$ cat src/rtl/rca110_mem_arb_if.sv
// rca110_mem_arb_if: bundles the CPU port, the DMA port and the mm_* memory
// bus of the RCA 110 memory arbiter. The arbiter connects through the slave
// modport. The CPU, the I/O channel and the memory connect through the master
// modport.
interface rca110_mem_arb_if #(
  parameter int AW = 12,
  parameter int DW = 24
);
  // CPU requester
  logic          c_req;
  logic          c_we;
  logic [AW-1:0] c_adr;
  logic [DW-1:0] c_odat;
  logic          c_ack;
  logic [DW-1:0] c_idat;

  // DMA requester
  logic          d_req;
  logic          d_we;
  logic [AW-1:0] d_adr;
  logic [DW-1:0] d_odat;
  logic          d_ack;
  logic [DW-1:0] d_idat;

  // Current owner, one-hot: [0]=CPU, [1]=DMA
  logic [1:0]    o_gnt;

  // Main memory bus
  logic [AW-1:0] mm_adr;
  logic          mm_we;
  logic [DW-1:0] mm_odat;
  logic [DW-1:0] mm_idat;

  modport slave (
    input  c_req, c_we, c_adr, c_odat,
    output c_ack, c_idat,
    input  d_req, d_we, d_adr, d_odat,
    output d_ack, d_idat,
    output o_gnt,
    output mm_adr, mm_we, mm_odat,
    input  mm_idat
  );

  modport master (
    output c_req, c_we, c_adr, c_odat,
    input  c_ack, c_idat,
    output d_req, d_we, d_adr, d_odat,
    input  d_ack, d_idat,
    input  o_gnt,
    input  mm_adr, mm_we, mm_odat,
    output mm_idat
  );
endinterface

$ cat src/rtl/rca110_mem_arb.sv
// rca110_mem_arb: shares the single-port RCA 110 main memory (registered read)
// between the CPU and the I/O data channel. Each transaction takes three
// states: IDLE (grant), ACCESS (address cycle) and RESP (read data capture,
// then ack).
// Optional build macro RCA110_ARB_DMA_PRIO_EN: when it is defined, an eligible
// DMA request always beats the CPU. When it is not defined, simultaneous
// requests are resolved round-robin.
module rca110_mem_arb #(
  parameter int AW = 12,
  parameter int DW = 24
) (
  input  logic            i_clk,
  input  logic            i_rst,
  rca110_mem_arb_if.slave bus
);

  typedef enum logic [1:0] {
    S_IDLE   = 2'd0,
    S_ACCESS = 2'd1,
    S_RESP   = 2'd2
  } state_t;

  state_t        state, state_d;
  logic          c_elig, d_elig;
  logic          grant_c, grant_d;

  logic [AW-1:0] mm_adr;
  logic          mm_we;
  logic [DW-1:0] mm_odat;
  logic          xfer_we;   // direction of the transaction in flight
  logic [1:0]    gnt;
  logic          c_ack, d_ack;
  logic [DW-1:0] c_idat, d_idat;
`ifndef RCA110_ARB_DMA_PRIO_EN
  logic          last_dma;  // 1: the most recent grant went to the DMA port
`endif

  assign bus.mm_adr  = mm_adr;
  assign bus.mm_we   = mm_we;
  assign bus.mm_odat = mm_odat;
  assign bus.o_gnt   = gnt;
  assign bus.c_ack   = c_ack;
  assign bus.d_ack   = d_ack;
  assign bus.c_idat  = c_idat;
  assign bus.d_idat  = d_idat;

  // State register. The async reset aborts any transaction in flight.
  // NOTE: registers are updated only with non-blocking assignments, so every
  // always_ff block reads the values from before the edge.
  always_ff @(posedge i_clk or posedge i_rst) begin
    if (i_rst) state <= S_IDLE;
    else       state <= state_d;
  end

  // Next state and the grant decision.
  // A requester whose ack is high in this cycle has not yet seen its ack, so
  // it is held off and cannot be granted again.
  // NOTE: every signal gets a default value first, so no path leaves a signal
  // unassigned and no latch is inferred.
  always_comb begin
    state_d = state;
    grant_c = 1'b0;
    grant_d = 1'b0;
    c_elig  = bus.c_req && !c_ack;
    d_elig  = bus.d_req && !d_ack;
    case (state)
      S_IDLE: begin
`ifdef RCA110_ARB_DMA_PRIO_EN
        grant_d = d_elig;
        grant_c = c_elig && !d_elig;
`else
        if (c_elig && d_elig) begin
          grant_c = last_dma;
          grant_d = !last_dma;
        end else begin
          grant_c = c_elig;
          grant_d = d_elig;
        end
`endif
        if (grant_c || grant_d) state_d = S_ACCESS;
      end
      S_ACCESS: state_d = S_RESP;
      S_RESP:   state_d = S_IDLE;
      default:  state_d = S_IDLE;
    endcase
  end

  // Memory bus, grant, acks and returned read data.
  // NOTE: every datapath register, including the read-data holding registers,
  // has a reset value, so all outputs read 0 while reset is asserted.
  always_ff @(posedge i_clk or posedge i_rst) begin
    if (i_rst) begin
      mm_adr   <= '0;
      mm_we    <= 1'b0;
      mm_odat  <= '0;
      xfer_we  <= 1'b0;
      gnt      <= 2'b00;
      c_ack    <= 1'b0;
      d_ack    <= 1'b0;
      c_idat   <= '0;
      d_idat   <= '0;
`ifndef RCA110_ARB_DMA_PRIO_EN
      last_dma <= 1'b1;
`endif
    end else begin
      c_ack <= 1'b0;
      d_ack <= 1'b0;
      case (state)
        S_IDLE: begin
          if (grant_c) begin
            mm_adr  <= bus.c_adr;
            mm_we   <= bus.c_we;
            mm_odat <= bus.c_odat;
            xfer_we <= bus.c_we;
            gnt     <= 2'b01;
          end else if (grant_d) begin
            mm_adr  <= bus.d_adr;
            mm_we   <= bus.d_we;
            mm_odat <= bus.d_odat;
            xfer_we <= bus.d_we;
            gnt     <= 2'b10;
          end
        end
        S_ACCESS: begin
          // The memory commits the write at this edge. Dropping mm_we here
          // keeps the write strobe to exactly one cycle.
          mm_we <= 1'b0;
        end
        S_RESP: begin
          if (gnt[1]) begin
            d_ack <= 1'b1;
            if (!xfer_we) d_idat <= bus.mm_idat;
          end else begin
            c_ack <= 1'b1;
            if (!xfer_we) c_idat <= bus.mm_idat;
          end
          mm_we <= 1'b0;
          gnt   <= 2'b00;
`ifndef RCA110_ARB_DMA_PRIO_EN
          last_dma <= gnt[1];
`endif
        end
        default: begin
          mm_we <= 1'b0;
          gnt   <= 2'b00;
        end
      endcase
    end
  end

endmodule
$ cat src/flat_wrapper.sv
// flat-port wrapper written by rule: the top's interface ports become plain ports
module rca110_mem_arb_flat 
#(
  parameter int AW = 12,
  parameter int DW = 24
)
  (i_clk, i_rst, bus_c_req, bus_c_we, bus_c_adr, bus_c_odat, bus_c_ack, bus_c_idat, bus_d_req, bus_d_we, bus_d_adr, bus_d_odat, bus_d_ack, bus_d_idat, bus_o_gnt, bus_mm_adr, bus_mm_we, bus_mm_odat, bus_mm_idat);
  rca110_mem_arb_if #(.AW(AW), .DW(DW)) bus_i ();
  input  logic i_clk;
  input  logic i_rst;
  input wire logic [$bits(bus_i.c_req)-1:0] bus_c_req;
  input wire logic [$bits(bus_i.c_we)-1:0] bus_c_we;
  input wire logic [$bits(bus_i.c_adr)-1:0] bus_c_adr;
  input wire logic [$bits(bus_i.c_odat)-1:0] bus_c_odat;
  output wire logic [$bits(bus_i.c_ack)-1:0] bus_c_ack;
  output wire logic [$bits(bus_i.c_idat)-1:0] bus_c_idat;
  input wire logic [$bits(bus_i.d_req)-1:0] bus_d_req;
  input wire logic [$bits(bus_i.d_we)-1:0] bus_d_we;
  input wire logic [$bits(bus_i.d_adr)-1:0] bus_d_adr;
  input wire logic [$bits(bus_i.d_odat)-1:0] bus_d_odat;
  output wire logic [$bits(bus_i.d_ack)-1:0] bus_d_ack;
  output wire logic [$bits(bus_i.d_idat)-1:0] bus_d_idat;
  output wire logic [$bits(bus_i.o_gnt)-1:0] bus_o_gnt;
  output wire logic [$bits(bus_i.mm_adr)-1:0] bus_mm_adr;
  output wire logic [$bits(bus_i.mm_we)-1:0] bus_mm_we;
  output wire logic [$bits(bus_i.mm_odat)-1:0] bus_mm_odat;
  input wire logic [$bits(bus_i.mm_idat)-1:0] bus_mm_idat;
  assign bus_i.c_req = bus_c_req;
  assign bus_i.c_we = bus_c_we;
  assign bus_i.c_adr = bus_c_adr;
  assign bus_i.c_odat = bus_c_odat;
  assign bus_c_ack = bus_i.c_ack;
  assign bus_c_idat = bus_i.c_idat;
  assign bus_i.d_req = bus_d_req;
  assign bus_i.d_we = bus_d_we;
  assign bus_i.d_adr = bus_d_adr;
  assign bus_i.d_odat = bus_d_odat;
  assign bus_d_ack = bus_i.d_ack;
  assign bus_d_idat = bus_i.d_idat;
  assign bus_o_gnt = bus_i.o_gnt;
  assign bus_mm_adr = bus_i.mm_adr;
  assign bus_mm_we = bus_i.mm_we;
  assign bus_mm_odat = bus_i.mm_odat;
  assign bus_i.mm_idat = bus_mm_idat;
  rca110_mem_arb #(.AW(AW), .DW(DW)) u_core (.i_clk(i_clk), .i_rst(i_rst), .bus(bus_i));
endmodule
$ cat config.mk
export PLATFORM = asap7
export DESIGN_NAME = rca110_mem_arb_flat
export DESIGN_NICKNAME = d
export VERILOG_FILES = /design/src/rtl/rca110_mem_arb_if.sv /design/src/rtl/rca110_mem_arb.sv /design/src/flat_wrapper.sv
export SDC_FILE = /design/constraint.sdc
export NUM_CORES = 1
export LEC_CHECK = 0
export ABC_CLOCK_PERIOD_IN_PS = 520
export BUFFER_PORTS_ARGS = -buffer_cell BUFx2_ASAP7_75t_R
export CELL_PAD_IN_SITES_DETAIL_PLACEMENT = 2
export CELL_PAD_IN_SITES_GLOBAL_PLACEMENT = 2
export CORE_MARGIN = 1
export CORE_UTILIZATION = 36
export CORNER = TC
export CTS_CLUSTER_SIZE = 10
export DETAILED_ROUTE_END_ITERATION = 6
export PLACE_DENSITY = 0.9
export SLEW_MARGIN = 10
export SYNTH_ARGS = -nofsm -noshare
export SYNTH_HDL_FRONTEND = slang
export SYNTH_SLANG_ARGS = --single-unit
$ cat constraint.sdc
# times in ps, capacitances in fF
create_clock -name i_clk -period 520 [get_ports i_clk]
set_input_delay 26 -clock i_clk [delete_from_list [all_inputs] [get_ports i_clk]]
set_output_delay 26 -clock i_clk [all_outputs]
set_load 1 [all_outputs]
==> results of run 1 <==
flip-flops by register name, indices dropped and copies added (netlist names), 2 cells and up:
register	flops
u_core.bus.c_idat	24
u_core.bus.mm_odat	24
u_core.bus.d_idat	24
u_core.bus.o_gnt	2
u_core.state	2
u_core.bus.mm_adr	12
placed cells by master, fill, tap and decap left out:
cell type / n
AOI22x1: 38
NOR2x1: 1
TIEHIx1: 93
AND5x1: 24
AO21x1: 38
INVx2: 1
OR2x2: 1
AND2x2: 3
AOI21x1: 25
OR5x1: 24
OA21x2: 25
INVx5: 1
INVx6: 4
CKINVDCx5p33: 1
OAI21x1: 2
AOI221x1: 1
OAI22x1: 1
NAND2x1: 2
BUFx3: 13
INVx1: 153
AND3x1: 39
BUFx2: 265
DFFASRHQNx1: 93
AND4x1: 2
BUFx4: 9
NAND3x1: 1
INVx3: 1
OR4x1: 1
CKINVDCx6p67: 1
AOI211x1: 37
Yosys cell counts:
master / count
NOR2x1: 1
AOI21x1: 25
INVx2: 1
INVx1: 154
NAND3x1: 1
OR5x1: 24
OR2x2: 1
AND4x1: 2
BUFx6f: 6
OA21x2: 25
AND2x2: 3
DFFASRHQNx1: 93
NAND2x1: 2
AOI211x1: 37
AND5x1: 24
OR4x1: 1
AO21x1: 38
OAI21x1: 2
BUFx3: 10
BUFx2: 40
TIEHIx1: 1
OAI22x1: 1
AOI22x1: 38
BUFx12f: 1
AND3x1: 39
AOI221x1: 1
cell type report:
cell class              count  area share
tie cells                  93      0.0393
well taps                 108      0.0305
clock inverters             7      0.0120
multi-input cells         265       0.304
inverters                 155      0.0660
clock buffers               9     0.00888
repair buffers            278       0.198
flip-flops and latches     93       0.341
worst reg2reg max path, stage by stage (launching register included):
cell and delay (ps):
DFFASRHQNx1 131, AND4x1 116, BUFx3 61, AO21x1 32
AOI22x1 12, BUFx2 31
per-stage QoR:
step | setup WS [ps] | utilization
global placement | 168 | 0.447
detailed placement | 163 | 0.447
global route | 118 | 0.483
finish | 134 | 0.483
CTS | 138 | 0.482
floorplan | 139 | -
how the worst max path moves through the flow:
stage | cells after the start | to | start
2_1_floorplan | 1 | u_core.last_dma | i_rst
3_3_place_gp | 4 | u_core.bus.mm_odat[8] | u_core.bus.c_ack
3_5_place_dp | 4 | u_core.bus.mm_odat[1] | u_core.bus.c_ack
4_1_cts | 5 | u_core.bus.mm_odat[16] | u_core.bus.c_ack
5_1_grt | 5 | u_core.bus.mm_odat[9] | u_core.bus.c_ack
6_report | 5 | u_core.bus.mm_odat[16] | u_core.bus.c_ack
where the power goes:
part	total (W)	leakage [nW]	internal (W)	switching, W
Combinational	0.000688	45.1	0.000303	0.000385
Clock	0.000130	2.13	0.0000415	0.0000880
Sequential	0.000445	17.2	0.000370	0.0000753
Total	0.00126	64.5	0.000714	0.000548
cells by family after synthesis:
family,count (synthesis),share of synthesized area
buffers and inverters,212,0.149
AOI/OAI and AO/OA,167,0.272
and+or+nand+nor,98,0.129
DFF,93,0.449
other,1,0.000557
per-layer routing:
layer  up-vias  track usage  part of all wire
M6           2            0                 0
M4         117       0.0325             0.088
M5           4       0.0291             0.036
M1        2493            -                 -
M7           -            0                 0
M3         446        0.235              0.54
M2        3841        0.210              0.34
==> flow_summary_export.csv, run 1 <==
group,metric,value,unit
pwr,ir_drop,3.62,mV
layout,final_nets,997,
outcome,status,"finished, final reports clean",
route,drc,0,
floorplanning,die_y,16.8,µm
route,dr.pass1.iters,2,
sta,worst_pin_slew,266,ps
route,m4_wirelength,213,µm
grt,grt_pass1_wl,3760,µm
sta,finalMaxSlewViolations,0,
worst_hold_path,hold_path.class,"in -> reg",
worst_hold_path,worstHoldStart,"bus_c_we",
sta,fin_tns_setup,0,ps
clock_tree,clock_latency,68,ps
setup_path,endpoint_kind,"flip-flop",
setup_path,path_class,"reg -> reg",
setup_path,crit_arrival,451,ps
worst_hold_path,hold_end,"u_core.bus.mm_we",
layout,register_area,35.3,µm²
route,drt_iter0_markers,168,
pwr,p_per_area,12200,mW/mm²
setup_path,reg2reg_from,"u_core.bus.c_ack",
synthesis,syn_area,78.5,µm²
synthesis,synth_top_area_frac,0.449,
layout,drive_gt1_frac,0.361,
setup_path,path_cells,"AND4x1, BUFx3, AO21x1, AOI22x1, BUFx2",
setup_path,crit_path_max_incr_delay,131,ps
sta,skew,4.65,ps
setup_path,ff2ff_path_depth,5,
clock_tree,ctsHoldBuffers,73,
sta,hold_ws,4.42,ps
grt,grt_max_degree,51,
clock_tree,cts_resized,0,
setup_path,reg2reg_slack,134,ps
placement,placed_area,95.8,µm²
setup_path,r2r-end,"u_core.bus.mm_odat[16]",
setup_path,cp.buffers_inverters,2,
placement,place_inst,917,
layout,multi_input_area,31.5,µm²
sta,setup_violations,0,
pwr,power,0.00126,W
setup_path,critPathSlowestCell,"DFFASRHQNx1",
layout,finalNonFillerCells,1008,
synthesis,synth_seq_cells,93,
grt,grtUsageTotal,0.105,
floorplanning,rows,54,
synthesis,synthDistinctLibCells,26,
grt,first_global_vias,6998,
sta,fmax,2.59,GHz
route,avgViaCountPerCell,6.85,
layout,area.growth.synth_to_final,31.7,%
sta,slew_headroom,0.168,
layout,n_antenna_cell,0,
grt,overflow,0,
synthesis,yosysSeqAreaShare,0.449,
floorplanning,io_pins,191,
synthesis,netlist_top_cells_area,"DFFASRHQNx1 (45%), INVx1 (8.6%), AOI211x1 (8.2%)",
worst_hold_path,holdPathStages,4,
synthesis,syn_inst,571,
route,m2_length,825,µm
synthesis,syn_avg_cell_area,0.137,µm²
layout,nFillCells,1484,
setup_path,cp_max_fo,21,
setup_path,worst_path_dominant_cell_family,"flip-flops",
clock_tree,cts_root_buf,"BUFx4",
sta,final.period_utilization,0.742,
clock_tree,cts_buffers,9,
route,antenna_left,0,
route,drt_wl_total,2430,µm
route,num_vias,6903,
setup_path,start_kind,"flip-flop",
run,maxCapViolCount,0,
synthesis,yosys.area.top_type,"DFFASRHQNx1",
placement,gp_congestion,0.579,
route,wl_per_cell,2.41,µm
placement,dp_hpwl,1640,µm
floorplanning,start_util,0.367,
placement,io_buffers,190,
pwr,p_leak,64.5,nW
floorplanning,die_area,281,µm²
setup_path,required,585,ps
clock_tree,cts_setup_buffers,0,
clock_tree,cts_max_level,3,
floorplanning,die_w,16.8,µm
synthesis,ys_warn_count,1,
sta,rsz0062_at_grt,"no",
sta,hold_violations,0,
clock_tree,cts_buffer_depth,2,
floorplanning,core-area,214,µm²
clock_tree,clock_sink_count,93,
layout,stdcell_area,103,µm²
sta,finalCriticalPeriod,386,ps
clock_tree,cts_tree,"done",
route,wl_m3,1310,µm
clock_tree,clk_pin_slew,31,ps
Power figures use the tool's default switching activity.
==> run 2, diff against run 1 <==
ABC_AREA = 1   (was default)
ABC_CLOCK_PERIOD_IN_PS = 334   (was 520)
CORE_UTILIZATION = 30   (was 36)
PLACE_DENSITY = 0.79   (was 0.9)
clock period = 334 ps   (was 520 ps; I/O delays follow)
==> run 2 against run 1 <==
Against the previous run: clock skew is 0.23 ps higher; first-iteration DRC count decreased by 17%; via count barely moved; setup slack got worse by 100 ps; critical path type unchanged; largest power group unchanged.
==> flow_summary_export.csv, run 2 <==
group,metric,value,unit
setup_path,required,386,ps
layout,register_area,35.3,µm²
synthesis,yosys.area.top_type,"DFFASRHQNx1",
synthesis,ys.flop_type,"DFFASRHQNx1",
route,drt_wl_total,2800,µm
setup_path,reg2reg_from,"u_core.state[0]",
setup_path,cp_max_fo,58,
route,drt_iter0_markers,139,
route,drc,0,
sta,rsz0062_at_grt,"no",
placement,placed_area,95.5,µm²
setup_path,cp-startpoint,"u_core.state[0]",
synthesis,postSynth.asyncResetShare,1.00,
sta,fin_tns_setup,0,ps
setup_path,reg2reg_slack,33,ps
clock_tree,cts_resized,0,
clock_tree,cts_root_buf,"BUFx4",
sta,final.period_utilization,0.900,
floorplanning,io_pins,191,
pwr,p_per_area,19000,mW/mm²
floorplanning,rows,58,
grt,first_global_vias,6577,
layout,stdcell_area,116,µm²
pwr,ir_drop,8.47,mV
grt,grtUsageTotal,0.0889,
clock_tree,clock_latency,67,ps
setup_path,ff2ff_path_depth,5,
sta,worst_pin_slew,159,ps
placement,gp_congestion,0.522,
clock_tree,cts_tree,"done",
setup_path,start_kind,"flip-flop",
layout,multi_input_area,31.2,µm²
floorplanning,die_area,323,µm²
synthesis,syn_avg_cell_area,0.149,µm²
clock_tree,clock_sink_count,93,
route,wl_per_cell,2.40,µm
route,num_vias,6897,
sta,worst_slack,33.4,ps
synthesis,netlist_top_cells_area,"DFFASRHQNx1 (46%), OAI21x1 (25%), NOR3x1 (7.6%)",
synthesis,yosysMostFrequentCell,"OAI21x1",
synthesis,syn_inst,513,
sta,slew_headroom,0.504,
synthesis,ys_warn_count,1,
synthesis,synth_seq_cells,93,
grt,overflow,0,
placement,dp_hpwl,1430,µm
outcome,status,"finished, final reports clean",
grt,grt_max_degree,59,
clock_tree,cts_setup_buffers,0,
layout,finalNonFillerCells,1164,
sta,hold_violations,0,
layout,final_cell_mix,"BUFx2 (445), OAI21x1 (162), INVx1 (115), DFFASRHQNx1 (93), TIEHIx1 (93)",
sta,skew,4.88,ps
route,antenna_left,0,
synthesis,syn_area,76.4,µm²
synthesis,synth_top_area_frac,0.461,
synthesis,synthTopCellsByCount,"OAI21x1 (162), INVx1 (116), DFFASRHQNx1 (93)",
floorplanning,die_y,18.0,µm
layout,layout_commonest_cell,"BUFx2",
setup_path,timing.critical_path.to,"u_core.bus.mm_adr[5]",
sta,finalCriticalPeriod,301,ps
synthesis,yosysSeqAreaShare,0.461,
layout,reg_top3,"u_core.bus.c_idat x24, u_core.bus.d_idat x24, u_core.bus.mm_odat x24",
clock_tree,cts_buffers,9,
layout,final_nets,1145,
route,avgViaCountPerCell,5.93,
placement,io_buffers,190,
layout,nFillCells,1786,
route,dr.pass1.iters,4,
grt,grt_pass1_wl,3620,µm
layout,area.growth.synth_to_final,51.7,%
worst_hold_path,hold_path.class,"in -> reg",
pwr,p_leak,76.8,nW
floorplanning,core-area,249,µm²
floorplanning,start_util,0.306,
clock_tree,cts_buffer_depth,2,
sta,fmax,3.33,GHz
floorplanning,die_w,18.0,µm
run,maxCapViolCount,0,
clock_tree,cts_max_level,3,
placement,place_inst,893,
synthesis,synthDistinctLibCells,21,
clock_tree,clk_pin_slew,33,ps
sta,finalMaxSlewViolations,0,
layout,drive_gt1_frac,0.468,
setup_path,endpoint_kind,"flip-flop",
layout,n_antenna_cell,0,
placement,place_ws,60.4,ps
setup_path,path_class,"reg -> reg",
setup_path,crit_arrival,352,ps
setup_path,r2r-end,"u_core.bus.mm_adr[5]",
sta,setup_violations,0,
sta,hold_ws,1.64,ps
run 2: how the worst min path moves through the flow:
stage	to	start	depth (start not counted)	slack [ps]
3_5_place_dp	u_core.bus.mm_odat[13]	bus_d_odat[13]	3	44
3_3_place_gp	u_core.bus.mm_odat[19]	bus_d_odat[19]	3	44
4_1_cts	u_core.bus.d_idat[4]	bus_mm_idat[4]	3	-33
2_1_floorplan	u_core.bus.mm_odat[14]	bus_d_odat[14]	2	24
6_report	u_core.bus.mm_odat[7]	bus_c_odat[7]	5	2
5_1_grt	u_core.bus.mm_odat[7]	bus_c_odat[7]	5	-2
run 2: per-stage QoR:
| stage | utilization | power, W |
|---|---|---|
| after global routing | 0.465 | 0.00229 |
| after detailed placement | 0.383 | 0.00177 |
| after floorplan | - | 0.00151 |
| final | 0.465 | 0.00220 |
| after CTS | 0.444 | 0.00214 |
| after global placement | 0.383 | 0.00176 |
run 2: power breakdown:
part | switching, W | total, W | internal, W
Sequential | 0.0000666 | 0.000640 | 0.000573
Combinational | 0.000792 | 0.00136 | 0.000570
Clock | 0.000128 | 0.000197 | 0.0000687
run 2: final cells by class:
cell class	count	share of cell area
Timing Repair Buffer	462	0.302
Inverter	118	0.0450
Tie cell	93	0.0351
Sequential cell	93	0.304
Clock inverter	6	0.00654
Multi-Input combinational cell	266	0.269
Clock buffer	10	0.00943
Tap cell	116	0.0292
run 2: timing repair:
| action | in CTS | in global routing |
|---|---|---|
| endpoints found under the setup margin | 0 | 0 |
| hold buffers | 185 | 70 |
| endpoints found under the hold margin | 129 | 105 |
run 2: cell families after synthesis:
| kind of cell | share of synthesized area |
|---|---|
| simple gates | 0.153 |
| flops | 0.461 |
| other cells | 0.000572 |
| compound gates | 0.254 |
| buf+inv | 0.130 |
run 2: routing by layer:
| metal | global-route usage | routed length (µm) |
|---|---|---|
| M3 | 0.188 | 1510 |
| M7 | 0 | 0 |
| M5 | 0.0203 | 96 |
| M2 | 0.180 | 944 |
| M6 | 0 | 0 |
| M4 | 0.0455 | 245 |
run 2: worst max-delay path: stages (launching register included):
cell	delay, ps
DFFASRHQNx1	81
NAND2x1	38
BUFx24	39
NOR3x1	46
OAI21x1	20
BUFx2	21
==> run 3, diff against run 2 <==
CTS_BUF_LIST = BUFx16f_ASAP7_75t_R   (was default)
==> run 3 against run 2 <==
Against the previous run: register-to-register slack worse by 17 ps; sequential cell count stayed put; sequential share of layout area is 2.7 points higher; sequential power hardly changed; clock power is 74% higher; count of clock-buffer cells in the layout is 1 lower; clock skew is 1.6 ps lower.
==> flow_summary_export.csv, run 3 (same netlist as run 2, synthesis figures left out) <==
group,metric,value,unit
layout,final_cell_mix,"BUFx2 (289), OAI21x1 (162), INVx1 (115), DFFASRHQNx1 (93), TIEHIx1 (93)",
setup_path,crit_arrival,348,ps
setup_path,required,365,ps
placement,placed_area,95.5,µm²
sta,hold_violations,0,
sta,fin_tns_setup,0,ps
floorplanning,rows,58,
clock_tree,clock_sink_count,93,
layout,register_area,35.3,µm²
route,num_vias,5977,
clock_tree,cts_tree,"done",
pwr,seqPwrFrac,0.287,
setup_path,path_class,"reg -> reg",
layout,drive_gt1_frac,0.374,
grt,grt_pass1_wl,3320,µm
pwr,intPower,0.00129,W
grt,grtUsageTotal,0.0810,
pwr,p_leak,68.8,nW
sta,skew,3.29,ps
grt,grt_max_degree,59,
pwr,p_comb_frac,0.559,
layout,final_nets,989,
setup_path,cp_max_fo,58,
sta,slew_headroom,0.419,
route,wl_per_cell,2.09,µm
layout,nFillCells,1634,
route,antenna_left,0,
pwr,p_per_area,20900,mW/mm²
layout,n_antenna_cell,0,
floorplanning,die_area,323,µm²
layout,area.growth.synth_to_final,39.2,%
sta,setup_violations,0,
layout,layout_commonest_cell,"BUFx2",
sta,finalCriticalPeriod,318,ps
floorplanning,start_util,0.306,
sta,fmax,3.15,GHz
floorplanning,die_w,18.0,µm
route,drt_iter0_markers,94,
clock_tree,cts_max_level,3,
run,maxCapViolCount,0,
pwr,sw_frac_of_total,0.422,
sta,finalMaxSlewViolations,0,
layout,stdcell_area,106,µm²
clock_tree,cts_resized,0,
clock_tree,clk_pin_slew,13,ps
floorplanning,io_pins,191,
pwr,power,0.00223,W
clock_tree,cts_buffers,9,
sta,worst_pin_slew,186,ps
route,drc,0,
clock_tree,clock_latency,48,ps
pwr,clkPwrFrac,0.154,
setup_path,endpoint_kind,"flip-flop",
outcome,status,"finished, final reports clean",
floorplanning,die_y,18.0,µm
floorplanning,core-area,249,µm²
sta,rsz0062_at_grt,"no",
sta,final.period_utilization,0.951,
grt,first_global_vias,6175,
layout,multi_input_area,31.2,µm²
pwr,switchingPower,0.000940,W
worst_hold_path,hold_path.class,"in -> async",
layout,reg_top3,"u_core.bus.c_idat x24, u_core.bus.d_idat x24, u_core.bus.mm_odat x24",
setup_path,start_kind,"flip-flop",
grt,overflow,0,
route,drt_wl_total,2100,µm
route,avgViaCountPerCell,5.93,
placement,dp_hpwl,1430,µm
pwr,ir_drop,7.12,mV
clock_tree,cts_root_buf,"BUFx16f",
placement,io_buffers,190,
clock_tree,cts_setup_buffers,0,
placement,gp_congestion,0.522,
clock_tree,cts_buffer_depth,2,
route,dr.pass1.iters,3,
clock_tree,ctsHoldBuffers,99,
-- run 3: changes by cell type in the layout (fill, tap and decap cells not counted), sizes merged --
cell / delta
BUF: -157
INV: +1
-- run 3: path summary, 6_finish.rpt --
| path | start | end | slack, ps | cells after the start |
|---|---|---|---|---|
| max | u_core.state[0] | u_core.bus.mm_odat[2] | 16 | 5 |
| min | i_rst | u_core.bus.c_idat[20] | 0.3 | 2 |
| max reg2reg | u_core.state[0] | u_core.bus.mm_odat[2] | 16 | 5 |
| min reg2reg | u_core.bus.o_gnt[0] | u_core.bus.o_gnt[0] | 58 | 1 |
| max in group asynchronous | i_rst | u_core.bus.d_idat[11] | 237 | 3 |
| min in group i_clk | bus_mm_idat[6] | u_core.bus.c_idat[6] | 8 | 4 |
-- run 3: power groups by stage --
stage | Sequential [W] | Combinational, W | Clock [W]
after floorplan | 0.000638 | 0.000873 | 0
after global placement | 0.000641 | 0.00112 | 0
after detailed placement | 0.000645 | 0.00113 | 0
after CTS | 0.000639 | 0.00125 | 0.000348
after global routing | 0.000646 | 0.00132 | 0.000360
final | 0.000638 | 0.00124 | 0.000343
-- run 3: area by class of cell --
| type | instances | share of cell area |
|---|---|---|
| clock buffers | 9 | 0.0271 |
| clock inverters | 7 | 0.00767 |
| inverters | 118 | 0.0491 |
| multi-input cells | 266 | 0.293 |
| flip-flops and latches | 93 | 0.331 |
| well taps | 116 | 0.0318 |
| tie cells | 93 | 0.0382 |
| repair buffers | 306 | 0.222 |
-- run 3: per-layer routing --
layer	vias to the layer above	GRT usage	routed length [µm]
M7	-	0	0
M5	0	0.0223	77
M1	2247	-	-
M6	0	0	0
M4	92	0.0414	232
M2	3320	0.169	770
M3	318	0.164	1020
-- run 3: worst max-delay path, stage by stage (launching register included) --
cell and delay [ps]:
DFFASRHQNx1 75, NAND2x1 38, BUFx24 38, NOR3x1 50, OAI21x1 21, BUFx2 22
-- run 3: metrics by stage --
stage | hold slack [ps] | cells | worst slack [ps] | util
floorplan | 24.5 | 605 | 110 | -
global placement | 43.7 | 893 | 63.9 | 0.383
detailed placement | 43.8 | 893 | 60.4 | 0.383
CTS | 4.13 | 1008 | 46.9 | 0.426
global route | 6.43 | 1008 | 19.1 | 0.426
finish | 0.253 | 1008 | 16.4 | 0.426
